$ cat src/rtl/pc_sequencer.sv
// Timing/control sequencer for a basic accumulator machine: sequence counter,
// run flag and PC strobes. Define INTERRUPT_EN to compile in interrupt support.
module pc_sequencer (
  input  logic        CLK,
  input  logic        RST,
  input  logic        START,
  input  logic [15:0] IR,
  input  logic        DR_ZERO,
  input  logic        AC_SIGN,
  input  logic        AC_ZERO,
  input  logic        E,
  input  logic        FGI,
  input  logic        FGO,
  output logic [3:0]  SC,
  output logic        PC_CLR,
  output logic        PC_INC,
  output logic        PC_LD,
  output logic        RUN,
  output logic        IEN,
  output logic        R
);

  typedef enum logic {
    ST_IDLE,
    ST_RUN
  } state_e;

  state_e     state_q, state_d;
  logic [3:0] sc_q, sc_d;
  logic       ien_q, r_q;
  logic       pc_clr, pc_inc, pc_ld;
  logic       end_step, halt, skip;
  logic [2:0] dec;
  logic       ind;

`ifdef INTERRUPT_EN
  logic ien_d, r_d;
`endif

  assign dec  = IR[14:12];
  assign ind  = IR[15];
  assign skip = (IR[4] & ~AC_SIGN) | (IR[3] & AC_SIGN) | (IR[2] & AC_ZERO) | (IR[1] & ~E);

  always_comb begin
    state_d  = state_q;
    sc_d     = sc_q;
    pc_clr   = 1'b0;
    pc_inc   = 1'b0;
    pc_ld    = 1'b0;
    end_step = 1'b0;
    halt     = 1'b0;
`ifdef INTERRUPT_EN
    ien_d    = ien_q;
    r_d      = r_q;
`endif
    unique case (state_q)
      ST_IDLE: begin
        sc_d = '0;
        if (START) state_d = ST_RUN;
      end
      ST_RUN: begin
        // R only selects fetch vs interrupt cycle in T0-T2; execute steps ignore it
        if (sc_q <= 4'd2) begin
          if (r_q) begin
            if (sc_q == 4'd1) pc_clr = 1'b1;
            if (sc_q == 4'd2) begin
              pc_inc   = 1'b1;
              end_step = 1'b1;
`ifdef INTERRUPT_EN
              ien_d    = 1'b0;
              r_d      = 1'b0;
`endif
            end
          end else if (sc_q == 4'd1) begin
            pc_inc = 1'b1;
          end
        end else begin
          unique case (dec)
            3'd0, 3'd1, 3'd2: end_step = (sc_q == 4'd5);
            3'd3:             end_step = (sc_q == 4'd4);
            3'd4: begin
              end_step = (sc_q == 4'd4);
              pc_ld    = (sc_q == 4'd4);
            end
            3'd5: begin
              end_step = (sc_q == 4'd5);
              pc_ld    = (sc_q == 4'd5);
            end
            3'd6: begin
              end_step = (sc_q == 4'd6);
              pc_inc   = (sc_q == 4'd6) & DR_ZERO;
            end
            3'd7: begin
              end_step = (sc_q == 4'd3);
              if (sc_q == 4'd3) begin
                if (!ind) begin
                  pc_inc = skip;
                  halt   = IR[0];
                end
`ifdef INTERRUPT_EN
                else begin
                  if (IR[7]) ien_d = 1'b1;
                  if (IR[6]) ien_d = 1'b0;
                end
`endif
              end
            end
            default: end_step = 1'b1;
          endcase
`ifdef INTERRUPT_EN
          if (ien_q && (FGI || FGO)) r_d = 1'b1;
`endif
        end
        // An IR change mid-instruction must never let SC run past T15
        if (sc_q == 4'hF) end_step = 1'b1;
        sc_d = end_step ? '0 : sc_q + 4'd1;
        if (halt) state_d = ST_IDLE;
      end
      default: begin
        state_d = ST_IDLE;
        sc_d    = '0;
      end
    endcase
  end

  always_ff @(posedge CLK) begin
    if (RST) begin
      state_q <= ST_IDLE;
      sc_q    <= '0;
    end else begin
      state_q <= state_d;
      sc_q    <= sc_d;
    end
  end

`ifdef INTERRUPT_EN
  always_ff @(posedge CLK) begin
    if (RST) begin
      ien_q <= 1'b0;
      r_q   <= 1'b0;
    end else begin
      ien_q <= ien_d;
      r_q   <= r_d;
    end
  end
`else
  assign ien_q = 1'b0;
  assign r_q   = 1'b0;
`endif

  logic unused_ok;
  assign unused_ok = ^{IR[11:8], IR[7:5], FGI, FGO, ien_q};

  // Reset forces the visible state immediately, not just after the edge
  assign SC     = RST ? '0 : sc_q;
  assign RUN    = ~RST & (state_q == ST_RUN);
  assign PC_CLR = RST | pc_clr;
  assign PC_INC = ~RST & pc_inc;
  assign PC_LD  = ~RST & pc_ld;
  assign IEN    = ~RST & ien_q;
  assign R      = ~RST & r_q;

endmodule

$ cat config.mk
export PLATFORM = ihp-sg13g2
export DESIGN_NAME = pc_sequencer
export DESIGN_NICKNAME = d
export VERILOG_FILES = /design/src/rtl/pc_sequencer.sv
export SDC_FILE = /design/constraint.sdc
export NUM_CORES = 1
export LEC_CHECK = 0
export BUFFER_PORTS_ARGS = -buffer_cell sg13g2_buf_2
export CORE_AREA = 25 25 88 91
export DETAILED_ROUTE_END_ITERATION = 10
export DIE_AREA = 0 0 113 116
export HOLD_SLACK_MARGIN = 0.1
export PLACE_DENSITY = 0.51
export SYNTH_ARGS = -nofsm -noshare
export SYNTH_HDL_FRONTEND = slang
export SYNTH_SLANG_ARGS = --single-unit
$ cat constraint.sdc
create_clock -name CLK -period 1.1 [get_ports CLK]
set_input_delay 0.11 -clock CLK [delete_from_list [all_inputs] [get_ports CLK]]
set_output_delay 0.11 -clock CLK [all_outputs]
set_load 0.1 [all_outputs]
Yosys cells after proc, flatten, opt, wreduce, memory -nomap -nowiden
Cells that the tools add are included.
{"block": "word_totals", "word_cells": 59, "mem_bits_rw": 0, "ff_bits": 5, "out_inout_bits": 10, "latch_bits": 0, "mem_count": 0, "rom_bits": 0}
{"block": "op_classes", "n_mux": 24, "bitwise_logic": 15, "addsub": 1, "n_shift": 0, "reduce_logical": 3, "n_mul": 0, "div": 0, "n_lt_le_gt_ge": 1, "eq_ne": 13}
{"cell": "$mux 1", "count": 17}
{"cell": "$eq 3x3->1 const B", "count": 4}
{"cell": "$eq 4x3->1 const B", "count": 3}
{"cell": "$and 1x1->1", "count": 8}
{"cell": "$mux 4", "count": 2}
{"cell": "$pmux 4 s2", "count": 1}
{"cell": "$eq 3x2->1 const B", "count": 2}
{"cell": "$pmux 1 s2", "count": 3}
{"cell": "$add 4x1->4 const B", "count": 1}
{"cell": "$eq 4x1->1 const B", "count": 1}
{"cell": "$eq 4x2->1 const B", "count": 1}
{"cell": "$eq 4x4->1 const B", "count": 1}
{"cell": "$le 4x2->1 const B", "count": 1}
{"cell": "$not 1->1", "count": 4}
{"cell": "$pmux 1 s4", "count": 1}
{"cell": "$reduce_or 4->1", "count": 1}
{"cell": "$eq 3x1->1 const B", "count": 1}
{"cell": "$logic_not 3->1", "count": 1}
{"cell": "$or 1x1->1", "count": 3}
{"cell": "$reduce_or 2->1", "count": 1}

Depth between registers and ports, before layout
Gate-level depths: netlist of run 1.
{"block": "logic_depth", "ltp_word": 11, "ltp_mapped": 5, "mapped_depth_nobuf": 4}

Least setup slack after synthesis of run 1
No wires, ideal clock.
{"block": "synth_timing", "path_type": "reg2out", "from": "reg sc_q[1]", "to": "out PC_INC", "setup_slack_ns": -0.246, "stages_incl_launch_ff": 5, "required_time_ns": 0.990, "t_arrival_ns": 1.236, "cell_sequence": "dfrbpq_1 > nor2b_1 > nand4_1 > a21o_1 > a21oi_1"}
{"block": "synth_between", "elab_chain_len": 6}
{"item": "from (decl)", "line_no": "29", "rtl": "logic [3:0] sc_q, sc_d;"}
{"item": "from (signal assigned)", "line_no": "129", "rtl": "sc_q <= '0;"}
{"item": "from (signal assigned)", "line_no": "132", "rtl": "sc_q <= sc_d;"}
{"item": "$eq 4x2->1 or $eq 4x3->1 (tied branches)", "line_no": "95, 91"}
{"item": "$mux 1 or $and 1x1->1 (tied branches)", "line_no": "95, 91"}
{"item": "$pmux 1 s2", "line_no": "78", "rtl": "unique case (dec)"}
{"item": "$mux 1 *", "line_no": "63", "rtl": "if (sc_q <= 4'd2) begin"}
{"item": "$mux 1 *", "line_no": "56", "rtl": "unique case (state_q)"}
{"item": "$and 1x1->1 *", "line_no": "158", "rtl": "assign PC_INC = ~RST & pc_inc;"}
{"item": "to (decl)", "line_no": "16", "rtl": "output logic PC_INC,"}
Mark *: on every way between the ends. The rest lies on a longest branch, timed or not.

Worst setup path after layout of run 1
{"block": "layout_timing", "from": "reg sc_q[0]", "to": "out PC_INC"}
Same word-level chain as after synthesis.

==> results of run 1 <==
## power groups by stage
stage          sequential (mW)  clock (mW)  combinational [mW]
2_1_floorplan            0.256           0              0.0708
3_3_place_gp             0.256           0               0.101
3_5_place_dp             0.256           0               0.102
4_1_cts                  0.254       0.107               0.103
5_1_grt                  0.255       0.120               0.113
6_report                 0.255       0.100               0.104
## cell type report
type | instances | area [sq um]
clock buffers | 3 | 27.2
clock inverters | 1 | 5.44
fillers | 292 | 2800
inverters | 4 | 23.6
multi-input cells | 49 | 510
flip-flops and latches | 5 | 250
tie cells | 7 | 50.8
repair buffers | 33 | 341
## sequential cells by signal, summed over array words and instances (netlist names)
register and count:
state_q 1, sc_q 4
## Yosys cell counts
cell,n,area share [%]
sg13g2_inv_1,4,2.7
sg13g2_dfrbpq_1,5,30
sg13g2_buf_8,1,2.9
sg13g2_a22oi_1,1,1.3
sg13g2_o21ai_1,4,4.4
sg13g2_nor2_1,7,6.2
sg13g2_nand2b_1,3,3.3
sg13g2_nor3_1,1,1.1
sg13g2_tielo,1,0.89
sg13g2_buf_1,3,2.7
sg13g2_a21oi_1,2,2.2
sg13g2_nand4_1,1,1.3
sg13g2_nand3_1,2,2.2
sg13g2_tiehi,1,0.89
sg13g2_and4_1,1,1.8
sg13g2_nor2b_1,8,8.9
sg13g2_nor4_1,1,1.3
sg13g2_a221oi_1,1,1.8
sg13g2_and2_1,5,5.5
sg13g2_a21o_1,1,1.6
sg13g2_nand2_1,2,1.8
sg13g2_xor2_1,1,1.8
sg13g2_xnor2_1,2,3.5
sg13g2_nor2b_2,1,1.6
sg13g2_mux2_1,1,2.2
sg13g2_nand3b_1,2,3.1
sg13g2_and3_1,2,3.1
## critical path, cell delays in order, from the launching register on
cell             delay, ns
sg13g2_dfrbpq_2       0.19
sg13g2_nor2b_2        0.12
sg13g2_nand4_1        0.14
sg13g2_a21o_1         0.15
sg13g2_a21oi_2        0.10
sg13g2_buf_16         0.12
## layer usage
layer / part of all wire (%) / wire length, um / global-route usage [%] / up-vias
Metal4: 0 / 0 / 0 / 0
Metal1: - / - / - / 282
Metal5: 0 / 0 / 0 / -
Metal3: 54 / 1190 / 4.65 / 0
Metal2: 46 / 1010 / 4.89 / 212
## worst paths after layout
check                      from                 end  slack [ns]
max          sc_q[0]$_SDFF_PP0_              PC_INC        0.04
max reg2reg  sc_q[0]$_SDFF_PP0_  state_q$_SDFF_PP0_        0.09
min                         RST  state_q$_SDFF_PP0_        0.14
min reg2reg  state_q$_SDFF_PP0_  state_q$_SDFF_PP0_        0.34
## what timing repair did
item,4_1_cts,5_1_grt
pin swaps,1,1
setup buffers,5,1
endpoints found under the setup margin,2,4
resized for setup,4,6
## kinds of logic (layout without fill, tap and decap cells)
kind of cell / Yosys count / count (layout)
AOI/OAI and AO/OA: 9 / 9
xor gates and xnor gates: 3 / 3
buffers and inverters: 8 / 41
DFF: 5 / 5
muxes: 1 / 1
other: 2 / 7
and+or+nand+nor: 36 / 36
==> metrics.sh, run 1 <==
TIMING.FINAL.CRIT_SHARE_PCT=96.2
CLOCK-ROOT-BUFFER='sg13g2_buf_2'
TOTAL_OF_FLIP_FLOPS_PLUS_LATCHES_AFTER_SYNTHESIS=5
NETSWITCHINGPOWER_mW=0.111
CLOCK_LATENCY_NS=0.14
ROUTE.VIAS.TOTAL=494
WORST_EP_ARRIVAL_TIME_NS=0.95
P_LEAK_nW=178
SYNTH.YOSYS.WARNINGS=1
MOSTFREQUENTLAYOUTCELL='sg13g2_buf_2'
RSZ0062_AT_GRT='yes'
HEIGHT_OF_THE_DIE_UM=116
FINALCLOCKSKEW_NS=0.00240
SETUP_TOTAL_NEGATIVE_SLACK_NS=0
POWER.DENSITY_CELL_AREA_nW_PER_UM2=380
PORT-BUFFER-COUNT=23
SYNTH_AREA_SQ_UM=818
FINAL.MIN_CLOCK_PERIOD_NS=1.06
POWER.SHARE.SEQUENTIAL_PCT=55.4
CORE_REGION_AREA_SQ_UM=4010
CTS-BUFFERS-INSERTED=3
ROUTE.FINAL.WIRE_LENGTH_MM=2.19
SWSHARE_PCT=24.1
CLOCK_PATH_BUFFERS=2
RUN_STATUS='complete, no violations'
ROUTEDWLPERCELL_UM=21.5
DIE_WIDTH_UM=113
DRIVE_GT1_SHARE_PCT=37.3
GRT-OVFL-TOTAL=0
CLOCK_TREE_FROM_TRITONCTS='built'
FIRST_GLOBAL_VIAS=531
POWER.SHARE.COMBINATIONAL_PCT=22.7
ANTENNA_CELLS=0
POST_LAYOUT_UTIL_PCT=30.1
SYNTH_AREA_PER_CELL_SQ_UM=12.8
REMAINING_DESIGN_RULE_VIOLATION_COUNT=0
IR_WORST_VDD_uV=1310
PRE_CTS_SLACK_NS=0.0958
AREA_GROWTH_PCT=47.7
DRT-INITIAL-DRC-COUNT=43
CTS_SINKS=5
MIN_DELAY_PATH_DEPTH=2
WELL_TAP_COUNT=0
PLACED_CELL_AREA_SQ_UM=1100
SYNTH-SIMPLE-AREA-SHARE_PCT=41.2
TOTALPOWERFINAL_mW=0.459
FINAL.HOLD.WORST_SLACK_NS=0.143
TIMING.MAX_SLEW.REL_SLACK_PCT=91.2
POWER.SHARE.CLOCK_PCT=21.9
CRIT_PATH_MAX_FANOUT=3
SYNTH_COMB_AREA_LEADER='simple AND/OR/NAND/NOR gates'
PLACEDCELLCOUNT=93
FINAL-HOLD-VIOLATION-COUNT=0
I_O_PINS=35
FINAL_ANTENNA_NET_COUNT=0
FP-ROW-COUNT=17
CTS.HTREE.LEVELS=1
SEQ_AREA_FRAC_SYNTH_PCT=29.9
MAX_CAP_VIOLATIONS=0
SYNTH_CELL_TYPES=27
GRT_FIRST_PASS_WIRELENGTH_MM=3.30
CELLINTERNALPOWER_mW=0.348
MUXSHAREOFSYNTHAREA_PCT=2.22
FF2FF_PATH_DEPTH=9
WORSTMARGINPINSLEW_NS=0.220
DRV_FANOUT=0
REPORT.FINAL.SETUP_VIOL=0
STDCELL_AREA_SQ_UM=1210
CRITICAL_PATH_STARTPOINT_CATEGORY='flip-flop'
DRT_PASS1_ITERATIONS=4
FINAL_NETS=128
MOST-COMMON-LAYOUT-CELLS='sg13g2_buf_2 (25), sg13g2_buf_1 (8), sg13g2_nor2b_1 (6), sg13g2_nor2_1 (6)'
FINISH.CELL_COUNT_WITHOUT_FILLERS=102
GP_CONGESTION=0.568
FINAL.SETUP.WORST_SLACK_NS=0.0413
SYNTH_COMPOUND_AREA_SHARE_PCT=11.3
FMAX_MHz=945
FINAL_MAX_SLEW_VIOL_COUNT=0
CRITPATHREQUIREDTIME_NS=0.99
DP.FINAL_HPWL_MM=1.83
GRT_MAX_DEGREE=9
START_UTIL_PCT=20.4
GRT_ANTENNA_BEFORE_REPAIR=0
WORSTSETUPENDPOINTTYPE='output port'
CTS-HOLD-FIX-BUFFERS=0
HOLD_PATH_CLASS='input port to flip-flop'
CLOCK_TRANSITION_AT_PATH_REGS_NS=0.04
SYNTHCELLS=64
GROUTE.USAGE.OVERALL_PCT=2.39
DRT-VIAS-PER-INSTANCE=4.84
DIE_AREA_SQ_UM=13100
WORST_SETUP_PATH_CATEGORY='flip-flop to output port'
POST_SYNTH_XOR_AREA_FRACTION_PCT=5.32
(Power assumes the default switching activity.)
==> inputs of run 2 (changes only) <==
Settings changed: SETUP_SLACK_MARGIN set to 0.1.
==> run 2 against run 1 <==
Routed wire length rose by 5.2%; cell area rose by 6.9%; core utilization up 2.1 points; first-iteration DRC count down 37%; global-route usage is 0.19 points higher; register-to-register slack got worse by 0.07 ns; critical path type unchanged; largest power group unchanged.
==> metrics.sh, run 2 (synthesis gave the netlist of run 1 again) <==
REGISTERS.TOP_BY_FF_COUNT='sc_q'  # unchanged
CTS.HTREE.LEVELS=1  # unchanged
REMAINING_DESIGN_RULE_VIOLATION_COUNT=0  # unchanged
ROUTE.VIAS.TOTAL=507  # was 494
TIMING.FINAL.CRIT_SHARE_PCT=98.2  # was 96.2%
MOSTFREQUENTLAYOUTCELL='sg13g2_buf_2'  # unchanged
CRITICAL_PATH_CELL_LIST='nor2b_2, nand4_1, a21o_1, a21oi_2, buf_16'  # unchanged
MULTI_INPUT_COMB_AREA_SQ_UM=533  # was 510 sq um
MAX_CAP_VIOLATIONS=0  # unchanged
RSZ0062_AT_GRT='yes'  # unchanged
FINAL_ANTENNA_NET_COUNT=0  # unchanged
GRT_ANTENNA_BEFORE_REPAIR=0  # unchanged
DRT-INITIAL-DRC-COUNT=27  # was 43
ROUTED-WL-METAL3_MM=1.12  # was 1.19 mm
I_O_PINS=35  # unchanged
TIMING.MAX_SLEW.REL_SLACK_PCT=91.2  # about the same
DP.FINAL_HPWL_MM=1.85  # was 1.83 mm
MIN_FROM='RST'  # unchanged
FIRST_GLOBAL_VIAS=551  # was 531
DRIVE_GT1_SHARE_PCT=38.5  # was 37.3%
GROUTE.USAGE.OVERALL_PCT=2.58  # was 2.39%
CLOCK_TRANSITION_AT_PATH_REGS_NS=0.04  # about the same
CLOCK_PATH_BUFFERS=2  # unchanged
CRITICAL_PATH_STARTPOINT_CATEGORY='flip-flop'  # unchanged
ROUTE.FINAL.WIRE_LENGTH_MM=2.31  # was 2.19 mm
DRV_FANOUT=0  # unchanged
POST_LAYOUT_UTIL_PCT=32.2  # was 30.1%
GP_CONGESTION=0.573  # was 0.568
HOLD_PATH_CLASS='input port to flip-flop'  # unchanged
RUN_STATUS='complete, no violations'  # unchanged
DRT-METAL2-WL_MM=1.19  # was 1.01 mm
WORST_SETUP_PATH_CATEGORY='flip-flop to output port'  # unchanged
CRIT_PATH_MAX_FANOUT=4  # was 3
CLOCK_LATENCY_NS=0.14  # about the same
MOST-COMMON-LAYOUT-CELLS='sg13g2_buf_2 (24), sg13g2_buf_1 (15), sg13g2_nor2_1 (6), sg13g2_nor2b_1 (5), sg13g2_tiehi (5)'  # was sg13g2_buf_2 (25), sg13g2_buf_1 (8), sg13g2_nor2b_1 (6), sg13g2_nor2_1 (6)
START_UTIL_PCT=20.4  # unchanged
IR_WORST_VDD_uV=976  # was 1310 uV
DRT_PASS1_ITERATIONS=3  # was 4
DRT-VIAS-PER-INSTANCE=4.65  # was 4.84
FINALCLOCKSKEW_NS=0.000580  # was 0.00240 ns
FMAX_MHz=925  # was 945 MHz
CRITPATHREQUIREDTIME_NS=0.99  # about the same
HEIGHT_OF_THE_DIE_UM=116  # unchanged
WORSTSETUPENDPOINTTYPE='output port'  # unchanged
DIE_AREA_SQ_UM=13100  # unchanged
WORSTMARGINPINSLEW_NS=0.220  # about the same
POWER.DENSITY_CELL_AREA_nW_PER_UM2=360  # was 380 nW/um^2
CLOCK-ROOT-BUFFER='sg13g2_buf_2'  # unchanged
LARGEST_REG_FLOPS=4  # unchanged
METAL4_WIRELENGTH_UM=0  # unchanged
ANTENNA_CELLS=0  # unchanged
GRT-OVFL-TOTAL=0  # unchanged
FINAL_NETS=135  # was 128
CORE_REGION_AREA_SQ_UM=4010  # unchanged
AREA_GROWTH_PCT=57.9  # was 47.7%
ROUTEDWLPERCELL_UM=21.2  # was 21.5 um
CTS-HOLD-FIX-BUFFERS=0  # unchanged
SETUP_TOTAL_NEGATIVE_SLACK_NS=0  # unchanged
WORST_EP_ARRIVAL_TIME_NS=0.97  # was 0.95 ns
GRT_MAX_DEGREE=9  # unchanged
CRIT_PATH_START='sc_q[1]$_SDFF_PP0_'  # was sc_q[0]$_SDFF_PP0_
FINAL_LAYOUT_FILL_CELL_COUNT=297  # was 292
CRITICAL_PATH.REG2REG.STARTPOINT='sc_q[1]$_SDFF_PP0_'  # was sc_q[0]$_SDFF_PP0_
TOTALPOWERFINAL_mW=0.465  # was 0.459 mW
FINAL-HOLD-VIOLATION-COUNT=0  # unchanged
CLOCK_TREE_FROM_TRITONCTS='built'  # unchanged
FINAL.MIN_CLOCK_PERIOD_NS=1.08  # was 1.06 ns
PORT-BUFFER-COUNT=23  # unchanged
FINAL-SEQ-AREA_SQ_UM=250  # unchanged
FP-ROW-COUNT=17  # unchanged
DIE_WIDTH_UM=113  # unchanged
CRIT_PATH_MAX_INCR_DELAY_NS=0.20  # was 0.19 ns
CRITICAL-PATH-SLOWEST-CELL='sg13g2_dfrbpq_2'  # unchanged
GRT_FIRST_PASS_WIRELENGTH_MM=3.69  # was 3.30 mm
WELL_TAP_COUNT=0  # unchanged
P_LEAK_nW=172  # was 178 nW
FINAL_MAX_SLEW_VIOL_COUNT=0  # unchanged
REG.LARGEST.LIST='sc_q: 4 flops, state_q: 1 flops'  # unchanged
REPORT.FINAL.SETUP_VIOL=0  # unchanged
CTS-BUFFERS-INSERTED=3  # unchanged
CTS_SINKS=5  # unchanged
[run 2: final timing paths]
| kind | end | slack, ns | depth (start not counted) |
|---|---|---|---|
| worst max register to register | state_q$_SDFF_PP0_ | 0.02 | 10 |
| worst max-delay path | PC_INC | 0.02 | 5 |
| worst min-delay path | state_q$_SDFF_PP0_ | 0.15 | 2 |
| worst min register to register | state_q$_SDFF_PP0_ | 0.36 | 2 |
[run 2: layout make-up]
class,count,share of cell area (%)
repair buffers,40,30.8
clock buffers,3,2.11
inverters,4,2.11
tie cells,7,3.93
clock inverters,1,0.421
flip-flops and latches,5,19.4
multi-input cells,49,41.3
[run 2: per-layer routing]
layer | GRT usage (%) | vias up | share of wire [%]
Metal4 | 0 | 0 | 0
Metal5 | 0 | - | 0
Metal3 | 4.65 | 0 | 48
Metal1 | - | 296 | -
Metal2 | 5.73 | 211 | 51
[run 2: per-stage QoR]
stage          instance area, sq um  std cells  hold slack (ns)  worst slack, ns
2_1_floorplan                   876         69            0.169           0.0710
3_5_place_dp                   1110         92            0.298           0.0919
3_3_place_gp                   1110         92            0.289           0.0992
5_1_grt                        1290        109            0.155          -0.0866
4_1_cts                        1240        106            0.148           0.0130
6_report                       1290        109            0.150           0.0194
[run 2: critical path, delay by kind of cell (launching register included)]
kind	cells	cell delay, ns
flip-flops	1	0.20
AO/OA/AOI/OAI	2	0.25
buffers and inverters	1	0.11
AND/OR/NAND/NOR	2	0.27
[run 2: repair_timing]
item | in CTS | in global routing
pin swaps | 2 | 5
gates cloned | 0 | 0
setup endpoints to repair | 2 | 7
gates resized for setup | 5 | 7
setup buffers | 10 | 3
[run 2: where the power goes]
group / internal (mW) / switching [mW]
clock network: 0.0561 / 0.0443
logic: 0.0433 / 0.0666
registers: 0.252 / 0.00256
total: 0.352 / 0.114
==> inputs of run 3 (changes only) <==
Settings changed: CORE_AREA 25 25 88 91 to 22 22 85 88, DIE_AREA 0 0 113 116 to 0 0 107 110.
==> run 3 against run 2 <==
Sequential share of layout area up 0.65 points; critical endpoint unchanged; register-to-register slack better by 0.02 ns; non-clock buffer count down 5; cell area down 3.9%; critical path depth unchanged; cell count down 4.6%; sequential power about the same; count of clock-buffer cells in the layout unchanged; hold slack worse by 0.0099 ns; critical path type unchanged; first-iteration DRC count down 41%; fmax up 0.80%; global-route usage down 0.050 points.
==> metrics.sh, run 3 (synthesis gave the netlist of run 1 again) <==
RUN_STATUS='complete, no violations'  # unchanged
GROUTE.USAGE.OVERALL_PCT=2.52  # was 2.58%
CTS_SINKS=5  # unchanged
PLACED_CELL_AREA_SQ_UM=1110  # unchanged
CRIT_PATH_MAX_FANOUT=3  # was 4
I_O_PINS=35  # unchanged
REGISTERS.TOP_BY_FF_COUNT='sc_q'  # unchanged
WORST_SETUP_PATH_CATEGORY='flip-flop to output port'  # unchanged
CTS-BUFFERS-INSERTED=3  # unchanged
PRE_CTS_SLACK_NS=0.0669  # was 0.0919 ns
PLACEDCELLCOUNT=92  # unchanged
DRT-VIAS-PER-INSTANCE=4.90  # was 4.65
ROUTEDWLPERCELL_UM=20.4  # was 21.2 um
CLOCK_LATENCY_NS=0.14  # about the same
SWSHARE_PCT=24.9  # was 24.4%
LARGEST_REG_FLOPS=4  # unchanged
GP_CONGESTION=0.511  # was 0.573
PORT-BUFFER-COUNT=23  # unchanged
CORE_REGION_AREA_SQ_UM=4040  # was 4010 sq um
DIE_AREA_SQ_UM=11800  # was 13,100 sq um
DRT-INITIAL-DRC-COUNT=16  # was 27
FMAX_MHz=933  # was 925 MHz
START_UTIL_PCT=20.3  # was 20.4%
REPORT.FINAL.SETUP_VIOL=0  # unchanged
NETSWITCHINGPOWER_mW=0.116  # was 0.114 mW
FINALCLOCKSKEW_NS=0.00321  # was 0.000580 ns
GRT_MAX_DEGREE=9  # unchanged
REMAINING_DESIGN_RULE_VIOLATION_COUNT=0  # unchanged
HEIGHT_OF_THE_DIE_UM=110  # was 116 um
REG.LARGEST.LIST='sc_q: 4 flops, state_q: 1 flops'  # unchanged
TIMING.MAX_SLEW.REL_SLACK_PCT=91.3  # was 91.2%
CP_NUM_BUF_INV=1  # unchanged
CLOCK_PATH_BUFFERS=2  # unchanged
POWER.SHARE.CLOCK_PCT=22.3  # was 21.6%
FIRST_GLOBAL_VIAS=546  # was 551
IR_WORST_VDD_uV=3240  # was 976 uV
CLOCK_TRANSITION_AT_PATH_REGS_NS=0.04  # about the same
TIMING.FINAL.CRIT_SHARE_PCT=97.5  # was 98.2%
FP-ROW-COUNT=17  # unchanged
FINAL_MAX_SLEW_VIOL_COUNT=0  # unchanged
FINAL.HOLD.WORST_SLACK_NS=0.140  # was 0.150 ns
AREA_GROWTH_PCT=51.7  # was 57.9%
FINAL_ANTENNA_NET_COUNT=0  # unchanged
WORSTMARGINPINSLEW_NS=0.218  # was 0.220 ns
CELLINTERNALPOWER_mW=0.349  # was 0.352 mW
POWER.DENSITY_CELL_AREA_nW_PER_UM2=375  # was 360 nW/um^2
DIE_WIDTH_UM=107  # was 113 um
MOSTFREQUENTLAYOUTCELL='sg13g2_buf_2'  # unchanged
FINAL-HOLD-VIOLATION-COUNT=0  # unchanged
CRITPATHREQUIREDTIME_NS=0.99  # about the same
DRIVE_GT1_SHARE_PCT=38.5  # about the same
POWER.SHARE.COMBINATIONAL_PCT=23.1  # was 23.6%
MAX_CAP_VIOLATIONS=0  # unchanged
FINAL.MIN_CLOCK_PERIOD_NS=1.07  # was 1.08 ns
FINAL_NETS=130  # was 135
GRT-OVFL-TOTAL=0  # unchanged
CLOCK-ROOT-BUFFER='sg13g2_buf_2'  # unchanged
FINISH.CELL_COUNT_WITHOUT_FILLERS=104  # was 109
CRITICAL_PATH_CELL_LIST='nor2b_2, nand4_1, a21o_1, a21oi_2, buf_16'  # unchanged
RSZ0062_AT_GRT='yes'  # unchanged
FINAL_LAYOUT_FILL_CELL_COUNT=287  # was 297
POWER.SHARE.SEQUENTIAL_PCT=54.6  # was 54.8%
DRT_PASS1_ITERATIONS=4  # was 3
MOST-COMMON-LAYOUT-CELLS='sg13g2_buf_2 (25), sg13g2_buf_1 (10), sg13g2_nor2_1 (6), sg13g2_nor2b_1 (5), sg13g2_tiehi (5)'  # was sg13g2_buf_2 (24), sg13g2_buf_1 (15), sg13g2_nor2_1 (6), sg13g2_nor2b_1 (5), sg13g2_tiehi (5)
GRT_ANTENNA_BEFORE_REPAIR=0  # unchanged
ROUTE.VIAS.TOTAL=510  # was 507
ROUTE.FINAL.WIRE_LENGTH_MM=2.12  # was 2.31 mm
DP.FINAL_HPWL_MM=1.76  # was 1.85 mm
CRITICAL-PATH-SLOWEST-CELL='sg13g2_dfrbpq_1'  # was sg13g2_dfrbpq_2
P_LEAK_nW=181  # was 172 nW
ANTENNA_CELLS=0  # unchanged
CRITICAL-PATH-TOP-DELAY-FAMILY='simple AND/OR/NAND/NOR gates'  # unchanged
STDCELL_AREA_SQ_UM=1240  # was 1290 sq um
CRIT_PATH_MAX_INCR_DELAY_NS=0.19  # was 0.20 ns
HOLD_PATH_CLASS='input port to flip-flop'  # unchanged
TOTALPOWERFINAL_mW=0.465  # about the same
WORSTSETUPENDPOINTTYPE='output port'  # unchanged
WELL_TAP_COUNT=0  # unchanged
DRV_FANOUT=0  # unchanged
CRITICAL_PATH_STARTPOINT_CATEGORY='flip-flop'  # unchanged
CTS.HTREE.LEVELS=1  # unchanged
SETUP_TOTAL_NEGATIVE_SLACK_NS=0  # unchanged
POST_LAYOUT_UTIL_PCT=30.7  # was 32.2%
CLOCK_TREE_FROM_TRITONCTS='built'  # unchanged
GRT_FIRST_PASS_WIRELENGTH_MM=3.20  # was 3.69 mm
FINAL.SETUP.WORST_SLACK_NS=0.0280  # was 0.0194 ns
WORST_EP_ARRIVAL_TIME_NS=0.96  # was 0.97 ns
==> run 3: changes by cell type in the layout (fill, tap and decap cells not counted) <==
cell | previous run | this run
sg13g2_buf_2 | 24 | 25
sg13g2_nor3_1 | 0 | 1
sg13g2_dfrbpq_1 | 2 | 3
sg13g2_dfrbpq_2 | 3 | 2
sg13g2_buf_1 | 15 | 10
sg13g2_buf_4 | 2 | 1
sg13g2_nor3_2 | 1 | 0
==> run 3: worst paths after layout <==
kind / slack (ns) / cells after the start / from / endpoint
max: 0.03 / 5 / sc_q[0]$_SDFF_PP0_ / PC_INC
min: 0.14 / 2 / RST / state_q$_SDFF_PP0_
max reg2reg: 0.04 / 10 / sc_q[0]$_SDFF_PP0_ / state_q$_SDFF_PP0_
min reg2reg: 0.34 / 2 / state_q$_SDFF_PP0_ / state_q$_SDFF_PP0_
==> run 3: timing repair <==
| action | in CTS | in global routing |
|---|---|---|
| setup buffers | 7 | 1 |
| setup endpoints to repair | 3 | 7 |
| hold buffers | 0 | 0 |
| resized for setup | 4 | 4 |
| pin swaps | 2 | 2 |
==> run 3: power by group through the flow <==
stage / Combinational (mW) / Clock (mW) / Sequential (mW)
2_1_floorplan: 0.0723 / 0 / 0.256
3_3_place_gp: 0.103 / 0 / 0.257
3_5_place_dp: 0.104 / 0 / 0.257
4_1_cts: 0.105 / 0.109 / 0.254
5_1_grt: 0.117 / 0.119 / 0.254
6_report: 0.107 / 0.104 / 0.254
==> run 3: worst reg2reg max path: cells and delay by family, from the launching register on <==
| family | cells | stage delay [ns] |
|---|---|---|
| buffers and inverters | 6 | 0.41 |
| flip-flops | 1 | 0.19 |
| AND/OR/NAND/NOR | 4 | 0.35 |
==> run 3: final cells by class <==
cell class | instances | area [sq um] | share of cell area [%]
sequential | 5 | 249 | 20.0
timing repair buffer | 35 | 356 | 28.7
tie | 7 | 50.8 | 4.09
clock inverter | 1 | 5.44 | 0.439
clock buffer | 3 | 27.2 | 2.19
inverter | 4 | 27.2 | 2.19
multi-input combinational | 49 | 526 | 42.4
==> run 3: layer usage <==
| layer | GRT usage, % | wire (um) | vias to the layer above |
|---|---|---|---|
| Metal5 | 0 | 0 | - |
| Metal4 | 0 | 11 | 0 |
| Metal3 | 4.81 | 1100 | 4 |
| Metal2 | 5.31 | 1010 | 219 |
| Metal1 | - | - | 287 |
